**src/rtl/key_conditioner.sv**
```systemverilog
// key_conditioner: synchronizes, debounces and auto-repeats raw push-buttons.
// Every key channel is an independent copy of the same logic.
module key_conditioner #(
  parameter int N_KEYS          = 2,
  parameter int DEBOUNCE_CYCLES = 100000,
  parameter int REPEAT_DELAY    = 5000000,
  parameter int REPEAT_PERIOD   = 1000000
) (
  input  logic              ADC_CLK_10,
  input  logic              reset,
  input  logic [N_KEYS-1:0] KEY,
  output logic [N_KEYS-1:0] PRESSED,
  output logic [N_KEYS-1:0] PRESS_PULSE,
  output logic [N_KEYS-1:0] RELEASE_PULSE,
  output logic [N_KEYS-1:0] REPEAT_PULSE
);

  localparam int DBW  = $clog2(DEBOUNCE_CYCLES + 1);
  localparam int RMAX = (REPEAT_DELAY > REPEAT_PERIOD) ?
                        REPEAT_DELAY : REPEAT_PERIOD;
  localparam int RW   = $clog2(RMAX + 1);

  localparam logic [DBW-1:0] DB_LAST = DBW'(DEBOUNCE_CYCLES - 1);
  localparam logic [RW-1:0]  RD_LAST = RW'(REPEAT_DELAY - 1);
  localparam logic [RW-1:0]  RP_LAST = RW'(REPEAT_PERIOD - 1);

  typedef enum logic [1:0] {
    IDLE,
    DELAY,
    REPEAT
  } rpt_state_e;

  for (genvar k = 0; k < N_KEYS; k++) begin : g_key
    logic           sync1_q;
    logic           sync2_q;
    logic           stable_q;
    logic           stable_d;
    logic [DBW-1:0] dbc_q;
    logic [DBW-1:0] dbc_d;
    logic           acc_press;
    logic           acc_rel;
    logic           pressed_q;
    logic           press_q;
    logic           rel_q;
    logic           rpt_q;
    rpt_state_e     st_q;
    logic [RW-1:0]  rc_q;

    // Two-flop synchronizer; idles at released (1).
    always_ff @(posedge ADC_CLK_10) begin
      if (reset) begin
        sync1_q <= 1'b1;
        sync2_q <= 1'b1;
      end else begin
        sync1_q <= KEY[k];
        sync2_q <= sync1_q;
      end
    end

    // Count consecutive mismatches; accept the new level on the last one.
    always_comb begin
      stable_d  = stable_q;
      dbc_d     = '0;
      acc_press = 1'b0;
      acc_rel   = 1'b0;
      if (sync2_q != stable_q) begin
        if (dbc_q == DB_LAST) begin
          stable_d  = sync2_q;
          acc_press = ~sync2_q;
          acc_rel   = sync2_q;
        end else begin
          dbc_d = dbc_q + DBW'(1);
        end
      end
    end

    // Debounce state plus level/edge outputs registered off the next state.
    always_ff @(posedge ADC_CLK_10) begin
      if (reset) begin
        stable_q  <= 1'b1;
        dbc_q     <= '0;
        pressed_q <= 1'b0;
        press_q   <= 1'b0;
        rel_q     <= 1'b0;
      end else begin
        stable_q  <= stable_d;
        dbc_q     <= dbc_d;
        pressed_q <= ~stable_d;
        press_q   <= acc_press;
        rel_q     <= acc_rel;
      end
    end

    // Auto-repeat FSM; an accepted release overrides any due strobe.
    always_ff @(posedge ADC_CLK_10) begin
      if (reset) begin
        st_q  <= IDLE;
        rc_q  <= '0;
        rpt_q <= 1'b0;
      end else begin
        rpt_q <= 1'b0;
        if (acc_rel) begin
          st_q <= IDLE;
          rc_q <= '0;
        end else begin
          unique case (st_q)
            IDLE: begin
              rc_q <= '0;
              if (acc_press) st_q <= DELAY;
            end
            DELAY: begin
              if (rc_q == RD_LAST) begin
                rpt_q <= 1'b1;
                rc_q  <= '0;
                st_q  <= REPEAT;
              end else begin
                rc_q <= rc_q + RW'(1);
              end
            end
            REPEAT: begin
              if (rc_q == RP_LAST) begin
                rpt_q <= 1'b1;
                rc_q  <= '0;
              end else begin
                rc_q <= rc_q + RW'(1);
              end
            end
            default: begin
              st_q <= IDLE;
              rc_q <= '0;
            end
          endcase
        end
      end
    end

    assign PRESSED[k]       = pressed_q;
    assign PRESS_PULSE[k]   = press_q;
    assign RELEASE_PULSE[k] = rel_q;
    assign REPEAT_PULSE[k]  = rpt_q;
  end

endmodule

```
**config.mk**
```make
export PLATFORM = ihp-sg13g2
export DESIGN_NAME = key_conditioner
export DESIGN_NICKNAME = d
export VERILOG_FILES = /design/src/rtl/key_conditioner.sv
export SDC_FILE = /design/constraint.sdc
export NUM_CORES = 1
export LEC_CHECK = 0
export BUFFER_PORTS_ARGS = -buffer_cell sg13g2_buf_4
export CAP_MARGIN = 20
export CORE_ASPECT_RATIO = 1.4
export CORE_MARGIN = 24
export CORE_UTILIZATION = 25
export CTS_BUF_LIST = sg13g2_buf_8 sg13g2_buf_16
export DETAILED_ROUTE_END_ITERATION = 8
export REMOVE_ABC_BUFFERS = 1
export SYNTH_ARGS = -nofsm -noshare
export SYNTH_HDL_FRONTEND = slang
export SYNTH_SLANG_ARGS = --single-unit
```
**constraint.sdc**
```tcl
create_clock -name ADC_CLK_10 -period 3.29 [get_ports ADC_CLK_10]
set_input_delay 0.1645 -clock ADC_CLK_10 [delete_from_list [all_inputs] [get_ports ADC_CLK_10]]
set_output_delay 0.1645 -clock ADC_CLK_10 [all_outputs]
set_load 0.02 [all_outputs]
```
# Yosys cells after proc, flatten, opt, wreduce, memory -nomap -nowiden
# Cells that the tools add are included.
# classes
mul,0
n_bitwise,8
reduce_logical,8
shifts,0
addsub,4
mux,30
eq_ne,16
order_cmp,0
div,0
# ops
operator,n
two-way mux 23 bit,4
case mux 23 bit (2 select lines),2
"adder 23 x 1 -> 23 bit, second input constant",2
"equality test 23 x 20 -> 1 bit, second input constant",2
"equality test 23 bit, second input constant",2
"adder 17 x 1 -> 17 bit, second input constant",2
"equality test 17 bit, second input constant",2
two-way mux 1 bit,16
case mux 2 bit (3 select lines),2
two-way mux 2 bit,4
"inequality test 2 bit, second input constant",4
NOT 1 bit,8
AND reduction 3 bit,2
OR reduction 3 bit,2
"equality test 2 x 1 -> 1 bit, second input constant",2
"equality test 2 bit, second input constant",2
logical NOT 2 bit,2
case mux 1 bit (2 select lines),2
OR reduction 2 bit,2
inequality test 1 bit,2
# totals
reg_bits,98
ram_bits,0
input_bits,4
rom_bits,0
out_inout_bits,8
wordCells,86
latch_bits,0
mem_count,0

# Longest topological paths before layout
# Gate-level depths: netlist (run 1).
# logic_depth
depth_word,5
mapped_depth,9

# Worst setup path before layout (run 1)
# Ideal clock, no wire load.
# synth_path
kind,reg-to-reg
from,reg g_key[1].rc_q[0]
to,reg g_key[1].rc_q[22]
t_arrival_ns,1.052
path_stages_with_launch,8
setup_time_ns,0.131
synth_period_minus_slack_ns,1.183
slack_ns,2.107
path_buffers,2
path_cell_list,dfrbpq_1 buf_8 nand4_1 buf_4 nor4_2 nand4_1 xor2_1 nor3_1
# synth_between
elab_chain_cells,3
word_cells_on_any_way,6
# synth_lines
element,line_no,text
start: declaration,47,logic [RW-1:0] rc_q;
start signal: assignment,117,rc_q <= rc_q + RW'(1);
start signal: assignment,125,rc_q <= rc_q + RW'(1);
adder 23 x 1 -> 23 bit (tied with other cells),"117, 125",
two-way mux 23 bit (on tied branches),"121, 112",
case mux 23 bit (2 select lines) (*),106,unique case (st_q)
# Mark *: on every way between the ends. The rest lies on a longest branch, timed or not.
# A chain may end at the register's enable or synchronous reset.

# Final worst setup path (run 1)
# layout_path
from,reg g_key[0].rc_q[0]
to,reg g_key[0].rc_q[6]
# layout_between
elab_chain_cells,3
word_cells_on_any_way,6
# layout_lines
element,line_no
start: declaration,47
start signal: assignment,117
start signal: assignment,125
adder 23 x 1 -> 23 bit (tied with other cells),"117, 125"
two-way mux 23 bit (on tied branches),"121, 112"
case mux 23 bit (2 select lines) (*),106
# Marks and branches as above.

==> summary.md, run 1 <==
| Metric | Value |
|---|---|
| Cell Pwr Density | `265.0 nW/um^2` |
| Total CTS buffers | `17` |
| Failing checks | `max-fanout violations` |
| Placement row count | `58` |
| Unique cell type count in the Yosys netlist | `32` |
| WL Metal4 | `456 um` |
| Count of input and output buffers | `11` |
| Setup bufs post-CTS | `0` |
| Number of nets in the final layout | `607` |
| Worst skew pair latency | `300 ps` |
| Mean Syn Cell Area | `17.84 sq um` |
| Antenna Nets Post-Route | `0` |
| Detailed-router iteration count before antenna repair | `4` |
| Leading cell types in the layout, fill and taps excluded | `98 x sg13g2_dfrbpq_1, 98 x sg13g2_tiehi, 73 x sg13g2_nor2_1` |
| Status | `finished with violations` |
| Biggest fanout along the worst timing path | `6` |
| Flop and latch count out of synthesis | `between 90 and 100` |
| Post-route Metal2 wirelength | `7.212 mm` |
| Overall die area | `56,120 sq um` |
| Vertical die dimension | `270.9 um` |
| Worst slew margin relative to its limit | `84.79%` |
| Area of the core | `34,830 sq um` |
| TAP cells | `0` |
| Total length of routed Metal3 wires | `4.262 mm` |
| Share of the clock period used by the worst path after layout | `47.52%` |
| Type of destination of the critical path | `register` |
| TritonCTS clock tree | `done` |
| Share of layout cells above drive strength 1 | `6.341%` |
| Launch instance of the worst register-to-register path | `g_key[0].rc_q[0]$_SDFF_PP0_` |
| Initial standard-cell utilization of the core | `25.46%` |
| Max Clock Skew | `5.173 ps` |
| Routed wire per std cell | `roughly 19 um` |
| Number of warnings issued by yosys | `1` |
| Maximum capacitance violations | `0` |
| HPWL after detailed placement | `about 9.1 mm` |
| Pleak | `approximately 1600 nW` |
| Startpoint of the worst setup timing path | `g_key[0].rc_q[0]$_SDFF_PP0_` |
| Hold Buf Count CTS | `0` |
| Global placement routability congestion | `0.4479` |
| Violation count after the first detailed-routing iteration | `154` |
| Type of the worst min-delay path | `in -> reg` |
| Register clock-pin slew on the reported worst setup and hold paths | `30 ps` |
| Via count of the first global-routing pass | `3,373` |
| Total wirelength of the detailed-routed design | `11.93 mm` |
| Vias | `3,313` |
| Die outline width | `207.2 um` |
| Remaining Overflow, GRT | `0` |
| Registers with the highest flip-flop counts | `g_key.rc_q x46, g_key.dbc_q x34, g_key.st_q x4` |
| First-pass GRT wire length | `roughly 20 mm` |
| Cell count after synthesis | `497` |
| Flip-flop count of the largest register after layout | `46` |
| Core Util, Final | `between 20% and 30%` |
| Clk sinks | `98` |
| Total negative slack for setup checks | `0 ps` |
| Post-detailed-route DRC marker count | `0` |
| Critical hold path startpoint | `KEY[0]` |
| Proportion of synthesized chip area in sequential cells | `~54%` |
| Post-synth top flop | `sg13g2_dfrbpq_1` |
| GRT Overall Usage | `3.068%` |
| Slew of the pin with the lowest slew margin | `381.3 ps` |
| Number of max-fanout violations in the final report | `1` |
| Via/cell ratio | `5.387` |
| Number of slew-limit violations in the final report | `0` |
| Area growth syn-to-layout | `16.37%` |
| Worst setup path class | `reg -> reg` |
| Highest achievable clock rate | `639.7 MHz` |
| Ports | `12` |
| Largest Register | `g_key.rc_q` |
| Cell area after synthesis | `8869 sq um` |
| Signal arrival time at the worst endpoint | `~1700 ps` |
| Deepest clock path buffer count | `2` |
| Final hold violation count | `0` |
| Peak VDD IR | `approximately 23 mV` |
| H-tree lvl count | `4` |
| Startpoint type of the worst setup path | `register` |
| Crit path time final | `1563 ps` |
| Pin count of the biggest net entering global routing | `17` |
| Antenna violations before repair | `0` |
| RSZ-0062 raised after global routing | `false` |
| Antenna cells | `0` |
| Number of gates resized after cts | `0` |
| Worst Path Required | `3460 ps` |
| Cell chosen for the clock root | `sg13g2_buf_8` |
| Final setup fails | `0` |
-- through the flow --
step | total power, mW | cell area (sq um) | instances | setup slack (ps) | hold slack (ps)
finish | 2.735 | 10320 | 615 | 1727 | 47.58
global route | 2.808 | 10320 | 615 | 1546 | 25.12
CTS | 2.759 | 10320 | 615 | 1708 | 34.74
detailed placement | 1.648 | 9495 | 584 | 1707 | 268.6
global placement | 1.648 | 9495 | 584 | 1779 | 269.8
floorplan | 1.640 | 9263 | 563 | 1976 | 220.4
-- worst max-delay path, cell delays in order (launching register included) --
cell	delay, ps
sg13g2_dfrbpq_1	230
sg13g2_nand4_1	350
sg13g2_nor3_2	250
sg13g2_nand4_1	260
sg13g2_a22oi_1	260
sg13g2_nor3_1	90
-- kinds of logic (layout without fill, tap and decap cells) --
logic type	after synthesis	in the layout	synth area share, %
buffers and inverters	46	67	4.419
xor gates and xnor gates	76	76	12.44
AOI/OAI and AO/OA	17	17	1.819
other	1	98	0.08183
and+or+nand+nor	257	257	26.70
muxes	2	2	0.4092
DFF	98	98	54.13
-- area by class of cell --
type / count / area [sq um]
tie cells: 98 / 711.2
inverters: 15 / 81.65
fillers: 2303 / 24510
flip-flops and latches: 98 / 4801
clock inverters: 14 / 76.20
clock buffers: 17 / 749.3
repair buffers: 21 / 232.2
multi-input cells: 352 / 3669
-- layer usage --
layer / up-vias / global-route usage [%] / share of wire (%)
Metal5: - / 0 / 0
Metal4: 0 / 0.1170 / 3.8
Metal3: 58 / 4.037 / 36
Metal2: 1382 / 8.612 / 60
Metal1: 1873 / - / -
-- cells in the mapped netlist, types with 2 or more instances --
master	instances	area share, %
sg13g2_or3_1	3	0.43
sg13g2_buf_1	14	1.1
sg13g2_buf_2	12	1.2
sg13g2_and2_1	7	0.72
sg13g2_buf_4	2	0.33
sg13g2_xnor2_1	37	6.1
sg13g2_o21ai_1	2	0.20
sg13g2_a21oi_1	11	1.1
sg13g2_or4_1	4	0.65
sg13g2_nand3_1	24	2.5
sg13g2_nand4_1	27	3.3
sg13g2_nand2_2	2	0.25
sg13g2_mux2_1	2	0.41
sg13g2_and4_1	5	0.82
sg13g2_or2_1	7	0.72
sg13g2_xor2_1	39	6.4
sg13g2_nor4_1	7	0.86
sg13g2_nand2b_1	8	0.82
sg13g2_nor2b_1	6	0.61
sg13g2_nor4_2	7	1.7
sg13g2_dfrbpq_1	98	54
sg13g2_nor3_1	38	3.9
sg13g2_a22oi_1	4	0.49
sg13g2_nand2_1	35	2.9
sg13g2_nor2_1	73	6.0
sg13g2_buf_8	3	0.80
sg13g2_inv_1	15	0.92
-- report_power, final --
| group | switching, mW | total (mW) | internal, mW |
|---|---|---|---|
| Sequential | 0.00119 | 1.61 | 1.61 |
| Clock | 0.359 | 1.10 | 0.740 |
| Combinational | 0.0211 | 0.0259 | 0.00482 |
-- worst paths after layout --
kind              cells past startpoint  slack, ps                           to
hold / removal                        2         50  g_key[0].sync1_q$_SDFF_PP1_
setup reg to reg                      5       1730  g_key[0].rc_q[6]$_SDFF_PP0_
hold reg to reg                       1        280  g_key[0].sync2_q$_SDFF_PP1_
setup / recovery                      5       1730  g_key[0].rc_q[6]$_SDFF_PP0_
(Power assumes the default switching activity.)
==> inputs of run 2 (changes only) <==
==> constraint.sdc (replaced) <==
create_clock -name ADC_CLK_10 -period 1.6 [get_ports ADC_CLK_10]
set_input_delay 0.08 -clock ADC_CLK_10 [delete_from_list [all_inputs] [get_ports ADC_CLK_10]]
set_output_delay 0.08 -clock ADC_CLK_10 [all_outputs]
set_load 0.02 [all_outputs]
==> run 2 against run 1 <==
The flow still finishes with violations (max-fanout violations). Critical path depth did not move. Sequential power rose by 110%. Global-route usage fell by 0.12 points. Register-to-register slack got worse by 1500 ps. Clock-buffer cell count did not move. Die area did not move. Sequential share of layout area fell by 0.46 points. Clock power rose by 110%. Final area rose by 1.0%. Via count rose by 0.54%. Largest cell class unchanged. Highest routed layer unchanged.
==> summary.md, run 2 (synthesis results as in run 1) <==
| Metric | Value |
|---|---|
| Cell chosen for the clock root | `sg13g2_buf_8` |
| Combinational power share | `1.0%` |
| RSZ-0062 raised after global routing | `false` |
| Sequential group share of total power | `58.8%` |
| Failing checks | `max-fanout violations` |
| Total wirelength of the detailed-routed design | `11.81 mm` |
| Total length of routed Metal3 wires | `4.417 mm` |
| First-pass GRT wire length | `19.28 mm` |
| Share of layout cells above drive strength 1 | `under 10%` |
| Pin count of the biggest net entering global routing | `17` |
| Vertical die dimension | `between 200 and 300 um` |
| WL Metal4 | `133 um` |
| Type of the worst min-delay path | `reg -> reg` |
| Power Internal | `between 4 and 5 mW` |
| Peak VDD IR | `10.45 mV` |
| Post-route Metal2 wirelength | `7.257 mm` |
| H-tree lvl count | `4` |
| Total negative slack for setup checks | `0 ps` |
| Die outline width | `207.2 um` |
| Antenna Nets Post-Route | `0` |
| Setup bufs post-CTS | `0` |
| Worst-case setup slack after placement | `~190 ps` |
| Area growth syn-to-layout | `17.53%` |
| Worst Path Required | `approximately 1800 ps` |
| Routed wire per std cell | `18.89 um` |
| Number of nets in the final layout | `617` |
| Area of the core | `roughly 35,000 sq um` |
| Status | `finished with violations` |
| Worst skew pair latency | `roughly 300 ps` |
| Post-layout worst setup margin | `195.1 ps` |
| Clk network pwr share | `40.2%` |
| Detailed-router iteration count before antenna repair | `4` |
| Type of destination of the critical path | `register` |
| Number of placed instances, taps included | `just under 600` |
| Share of the clock period used by the worst path after layout | `87.81%` |
| Clk sinks | `98` |
| Leading cell types in the layout, fill and taps excluded | `98 x sg13g2_dfrbpq_1, 98 x sg13g2_tiehi, 73 x sg13g2_nor2_1` |
| TAP cells | `0` |
| Net switching power | `786.8 uW` |
| GRT Overall Usage | `between 2 and 3%` |
| Highest achievable clock rate | `711.8 MHz` |
| Worst slew margin relative to its limit | `84.58%` |
| Post-detailed-route DRC marker count | `0` |
| HPWL after detailed placement | `8.934 mm` |
| Flip-flop count of the largest register after layout | `46` |
| Biggest fanout along the worst timing path | `6` |
| Placement row count | `58` |
| Count of non-filler cells in the finished layout | `625` |
| Vias | `3,331` |
| Final setup fails | `0` |
| Number of slew-limit violations in the final report | `0` |
| Number of max-fanout violations in the final report | `1` |
| Flop-to-flop setup slack | `200 ps` |
| Post-place instance area | `9549 sq um` |
| Slew of the pin with the lowest slew margin | `386.6 ps` |
| Final hold violation count | `0` |
| Register clock-pin slew on the reported worst setup and hold paths | `around 30 ps` |
| Count of input and output buffers | `11` |
| Antenna violations before repair | `0` |
| Via count of the first global-routing pass | `3,292` |
| Worst setup path class | `reg -> reg` |
| Ports | `12` |
| Global placement routability congestion | `0.4416` |
| Remaining Overflow, GRT | `0` |
| Maximum capacitance violations | `0` |
| TritonCTS clock tree | `done` |
| Core Util, Final | `29.93%` |
| Initial standard-cell utilization of the core | `25.46%` |
| Crit path time final | `1405 ps` |
| Antenna cells | `0` |
| Startpoint type of the worst setup path | `register` |
| Registers with the highest flip-flop counts | `g_key.rc_q x46, g_key.dbc_q x34, g_key.st_q x4` |
| Max Clock Skew | `9.027 ps` |
| Switching Fraction | `around 14%` |
| Signal arrival time at the worst endpoint | `1570 ps` |
| Total CTS buffers | `17` |
| Largest Register | `g_key.rc_q` |
| Violation count after the first detailed-routing iteration | `191` |
| Overall die area | `approximately 56,000 sq um` |
| Deepest clock path buffer count | `2` |
| Cell Pwr Density | `540.1 nW/um^2` |
| Post-route cell area | `about 10,000 sq um` |
| Via/cell ratio | `5.330` |
| Pleak | `1567 nW` |
[run 2: cell types whose count changed in the layout (fill, tap and decap cells not counted), sizes merged]
cell,before,now
buf,38,45
dlygate4sd3,0,3
[run 2: cell type report]
class,instances,area [sq um]
Timing Repair Buffer,31,335.7
Sequential cell,98,4801
Clock buffer,17,749.3
Multi-Input combinational cell,352,3669
Clock inverter,14,76.20
Inverter,15,81.65
Tie cell,98,711.2
Fill cell,2298,24410
[run 2: final timing paths]
kind / to / startpoint / depth (start not counted)
max: g_key[1].rc_q[9]$_SDFF_PP0_ / g_key[1].rc_q[0]$_SDFF_PP0_ / 5
min: g_key[1].sync2_q$_SDFF_PP1_ / g_key[1].sync1_q$_SDFF_PP1_ / 1
max reg2reg: g_key[1].rc_q[9]$_SDFF_PP0_ / g_key[1].rc_q[0]$_SDFF_PP0_ / 5
min reg2reg: g_key[1].sync2_q$_SDFF_PP1_ / g_key[1].sync1_q$_SDFF_PP1_ / 1
[run 2: repair_timing]
action / 4_1_cts / 5_1_grt
hold endpoints to repair: 4 / 0
setup endpoints to repair: 0 / 0
resized for setup: 0 / 0
hold buffers: 3 / 0
[run 2: power by group through the flow]
stage                     Combinational [mW]  Sequential, mW  Clock, mW
after floorplan                       0.0348            3.34          0
after global placement                0.0500            3.34          0
after detailed placement              0.0504            3.34          0
after CTS                             0.0557            3.31       2.32
after global routing                  0.0684            3.31       2.40
final                                 0.0580            3.31       2.26
[run 2: metrics by stage]
stage | power, mW | hold WS [ps]
2_1_floorplan | 3.373 | 135.9
3_3_place_gp | 3.388 | 258.7
3_5_place_dp | 3.389 | 262.0
4_1_cts | 5.684 | 281.7
5_1_grt | 5.779 | 304.6
6_report | 5.630 | 279.8
[run 2: routing by layer]
metal / global-route usage [%] / share of wire, % / vias up
Metal5: 0 / 0 / -
Metal4: 0 / 1.1 / 0
Metal3: 4.061 / 37 / 29
Metal2: 8.136 / 61 / 1404
Metal1: - / - / 1898
[run 2: critical path: stages, from the launching register on]
cell	delay, ps
sg13g2_dfrbpq_1	240
sg13g2_nand4_1	240
sg13g2_nor4_2	280
sg13g2_nand3_1	180
sg13g2_a22oi_1	250
sg13g2_nor3_1	90
==> inputs of run 3 (changes only) <==
--- a/config.mk
+++ b/config.mk
@@ -12,6 +12,7 @@
 export CORE_UTILIZATION = 25
 export CTS_BUF_LIST = sg13g2_buf_8 sg13g2_buf_16
 export DETAILED_ROUTE_END_ITERATION = 8
+export GPL_TIMING_DRIVEN = 0
 export REMOVE_ABC_BUFFERS = 1
 export SYNTH_ARGS = -nofsm -noshare
 export SYNTH_HDL_FRONTEND = slang
==> constraint.sdc (replaced) <==
create_clock -name ADC_CLK_10 -period 1.6 [get_ports ADC_CLK_10]
set_input_delay 0.08 -clock ADC_CLK_10 [delete_from_list [all_inputs] [get_ports ADC_CLK_10]]
set_output_delay 0.08 -clock ADC_CLK_10 [all_outputs]
set_load 0.01 [all_outputs]
==> run 3 against run 2 <==
The flow still finishes with violations (max-fanout violations). Sequential power barely moved. Maximum frequency fell by 2.0%. Critical path depth rose by 1. Register-to-register slack got worse by 30 ps. Sequential share of layout area fell by 0.072 points. Wire length rose by 2.7%. Utilization barely moved. Highest routed layer unchanged.
==> summary.md, run 3 (synthesis results as in run 1) <==
| Metric | Value |
|---|---|
| Via/cell ratio | `between 5 and 6` |
| First-pass GRT wire length | `20.40 mm` |
| Slew of the pin with the lowest slew margin | `about 370 ps` |
| Register clock-pin slew on the reported worst setup and hold paths | `30 ps` |
| Largest Register | `g_key.rc_q` |
| Via count of the first global-routing pass | `3,467` |
| Count of input and output buffers | `11` |
| Status | `finished with violations` |
| Registers with the highest flip-flop counts | `g_key.rc_q x46, g_key.dbc_q x34, g_key.st_q x4` |
| Antenna cells | `0` |
| Number of max-fanout violations in the final report | `1` |
| Worst skew pair latency | `about 300 ps` |
| Total CTS buffers | `17` |
| Die outline width | `207.2 um` |
| Flop-to-flop setup slack | `170 ps` |
| Worst setup path class | `reg -> reg` |
| Total length of routed Metal3 wires | `4.455 mm` |
| Core Util, Final | `29.97%` |
| TritonCTS clock tree | `done` |
| Cell chosen for the clock root | `sg13g2_buf_8` |
| Number of slew-limit violations in the final report | `0` |
| Flip-flop count of the largest register after layout | `46` |
| Leading cell types in the layout, fill and taps excluded | `98 x sg13g2_dfrbpq_1, 98 x sg13g2_tiehi, 73 x sg13g2_nor2_1` |
| Area growth syn-to-layout | `17.72%` |
| WL Metal4 | `~110 um` |
| Peak VDD IR | `6.376 mV` |
| TAP cells | `0` |
| Worst slew margin relative to its limit | `85.14%` |
| Signal arrival time at the worst endpoint | `1600 ps` |
| Pin count of the biggest net entering global routing | `17` |
| Placement row count | `58` |
| Critical register-to-register path endpoint | `g_key[0].rc_q[19]$_SDFF_PP0_` |
| Antenna Nets Post-Route | `0` |
| Slowest cell on the critical path | `sg13g2_a22oi_1` |
| Biggest fanout along the worst timing path | `5` |
| Vias | `roughly 3,400` |
| Number of nets in the final layout | `619` |
| Maximum capacitance violations | `0` |
| Max Clock Skew | `5.431 ps` |
| Depth of the worst register-to-register path | `6` |
| HPWL after detailed placement | `9.201 mm` |
| Final setup fails | `0` |
| Startpoint type of the worst setup path | `register` |
| Type of the worst min-delay path | `in -> reg` |
| Deepest clock path buffer count | `2` |
| Routed wire per std cell | `19.34 um` |
| Startpoint of the worst setup timing path | `g_key[0].rc_q[0]$_SDFF_PP0_` |
| GRT Overall Usage | `~3.1%` |
| Launch instance of the worst register-to-register path | `g_key[0].rc_q[0]$_SDFF_PP0_` |
| Cell Pwr Density | `~540 nW/um^2` |
| Antenna violations before repair | `0` |
| Share of the clock period used by the worst path after layout | `between 80 and 90%` |
| Area of the core | `between 30,000 and 40,000 sq um` |
| Highest achievable clock rate | `697.2 MHz` |
| Overall die area | `between 50,000 and 60,000 sq um` |
| Remaining Overflow, GRT | `0` |
| Worst Path Required | `roughly 1800 ps` |
| H-tree lvl count | `4` |
| Vertical die dimension | `~270 um` |
| Cell Chain, Critical Path | `nand4_1, buf_4, nor3_2, nand4_1, a22oi_1, nor3_1` |
| Clk sinks | `98` |
| Pleak | `1555 nW` |
| Crit path time final | `1434 ps` |
| Initial standard-cell utilization of the core | `between 20% and 30%` |
| RSZ-0062 raised after global routing | `false` |
| Post-route Metal2 wirelength | `approximately 7.6 mm` |
| Failing checks | `max-fanout violations` |
| Critical hold path startpoint | `reset` |
| Detailed-router iteration count before antenna repair | `4` |
| Type of destination of the critical path | `register` |
| Cell occurring most often along the worst timing path | `sg13g2_nand4_1` |
| Worst Hold Path Cells | `3` |
| Share of layout cells above drive strength 1 | `6.539%` |
| Ports | `12` |
| Total wirelength of the detailed-routed design | `12.13 mm` |
| Post-detailed-route DRC marker count | `0` |
| Hold-critical path endpoint | `g_key[1].sync1_q$_SDFF_PP1_` |
| Number of gates resized after cts | `0` |
| Violation count after the first detailed-routing iteration | `152` |
| Global placement routability congestion | `0.4445` |
| Hold Worst Slack | `106.0 ps` |
| Critical path's largest stage delay | `around 290 ps` |
| Final hold violation count | `0` |
==> run 3: routing by layer <==
metal | vias to the layer above | global-route usage, % | part of all wire [%]
Metal1 | 1897 | - | -
Metal2 | 1442 | 8.292 | 62
Metal3 | 27 | 4.371 | 37
Metal4 | 0 | 0 | 0.92
Metal5 | - | 0 | 0
==> run 3: cell type report <==
class | instances | area (sq um)
clock inverters | 14 | 76.20
inverters | 15 | 81.65
flip-flops and latches | 98 | 4801
repair buffers | 33 | 352.0
fillers | 2339 | 24390
clock buffers | 17 | 749.3
multi-input cells | 352 | 3669
tie cells | 98 | 711.2
==> run 3: repair_timing <==
item	CTS	global route
pin swaps	2	2
hold buffers	2	0
setup buffers	4	1
hold endpoints to repair	2	0
gates cloned	0	0
endpoints found under the setup margin	14	8
==> run 3: worst max-delay path by stage <==
stage	to	slack, ps	cells past startpoint
detailed placement	g_key[0].rc_q[18]$_SDFF_PP0_	-40	5
global placement	g_key[0].rc_q[18]$_SDFF_PP0_	-60	5
global route	g_key[0].rc_q[9]$_SDFF_PP0_	7	6
finish	g_key[0].rc_q[19]$_SDFF_PP0_	170	6
CTS	g_key[1].rc_q[18]$_SDFF_PP0_	40	5
floorplan	g_key[0].rc_q[22]$_SDFF_PP0_	290	5
==> run 3: critical path, delay by kind of cell (launching register included) <==
kind | cells | cell delay (ps)
flip-flops | 1 | 230
AO/OA/AOI/OAI | 1 | 290
AND/OR/NAND/NOR | 4 | 670
buffers and inverters | 1 | 110
==> run 3: metrics by stage <==
stage	total power, mW	TNS, ps	cells	area [sq um]	worst slack (ps)
floorplan	3.373	0	563	9263	285.6
global placement	3.385	-285.9	574	9422	-61.15
detailed placement	3.390	-301.9	589	9531	-41.78
CTS	5.677	0	626	10430	40.24
global route	5.776	0	627	10440	7.283
finish	5.625	0	627	10440	165.7
==> run 3: where the power goes <==
group | total (mW) | internal, mW | switching (mW)
clock network | 2.26 | 1.52 | 0.736
registers | 3.31 | 3.31 | 0.00254
logic | 0.0577 | 0.0135 | 0.0442
total | 5.62 | 4.84 | 0.783
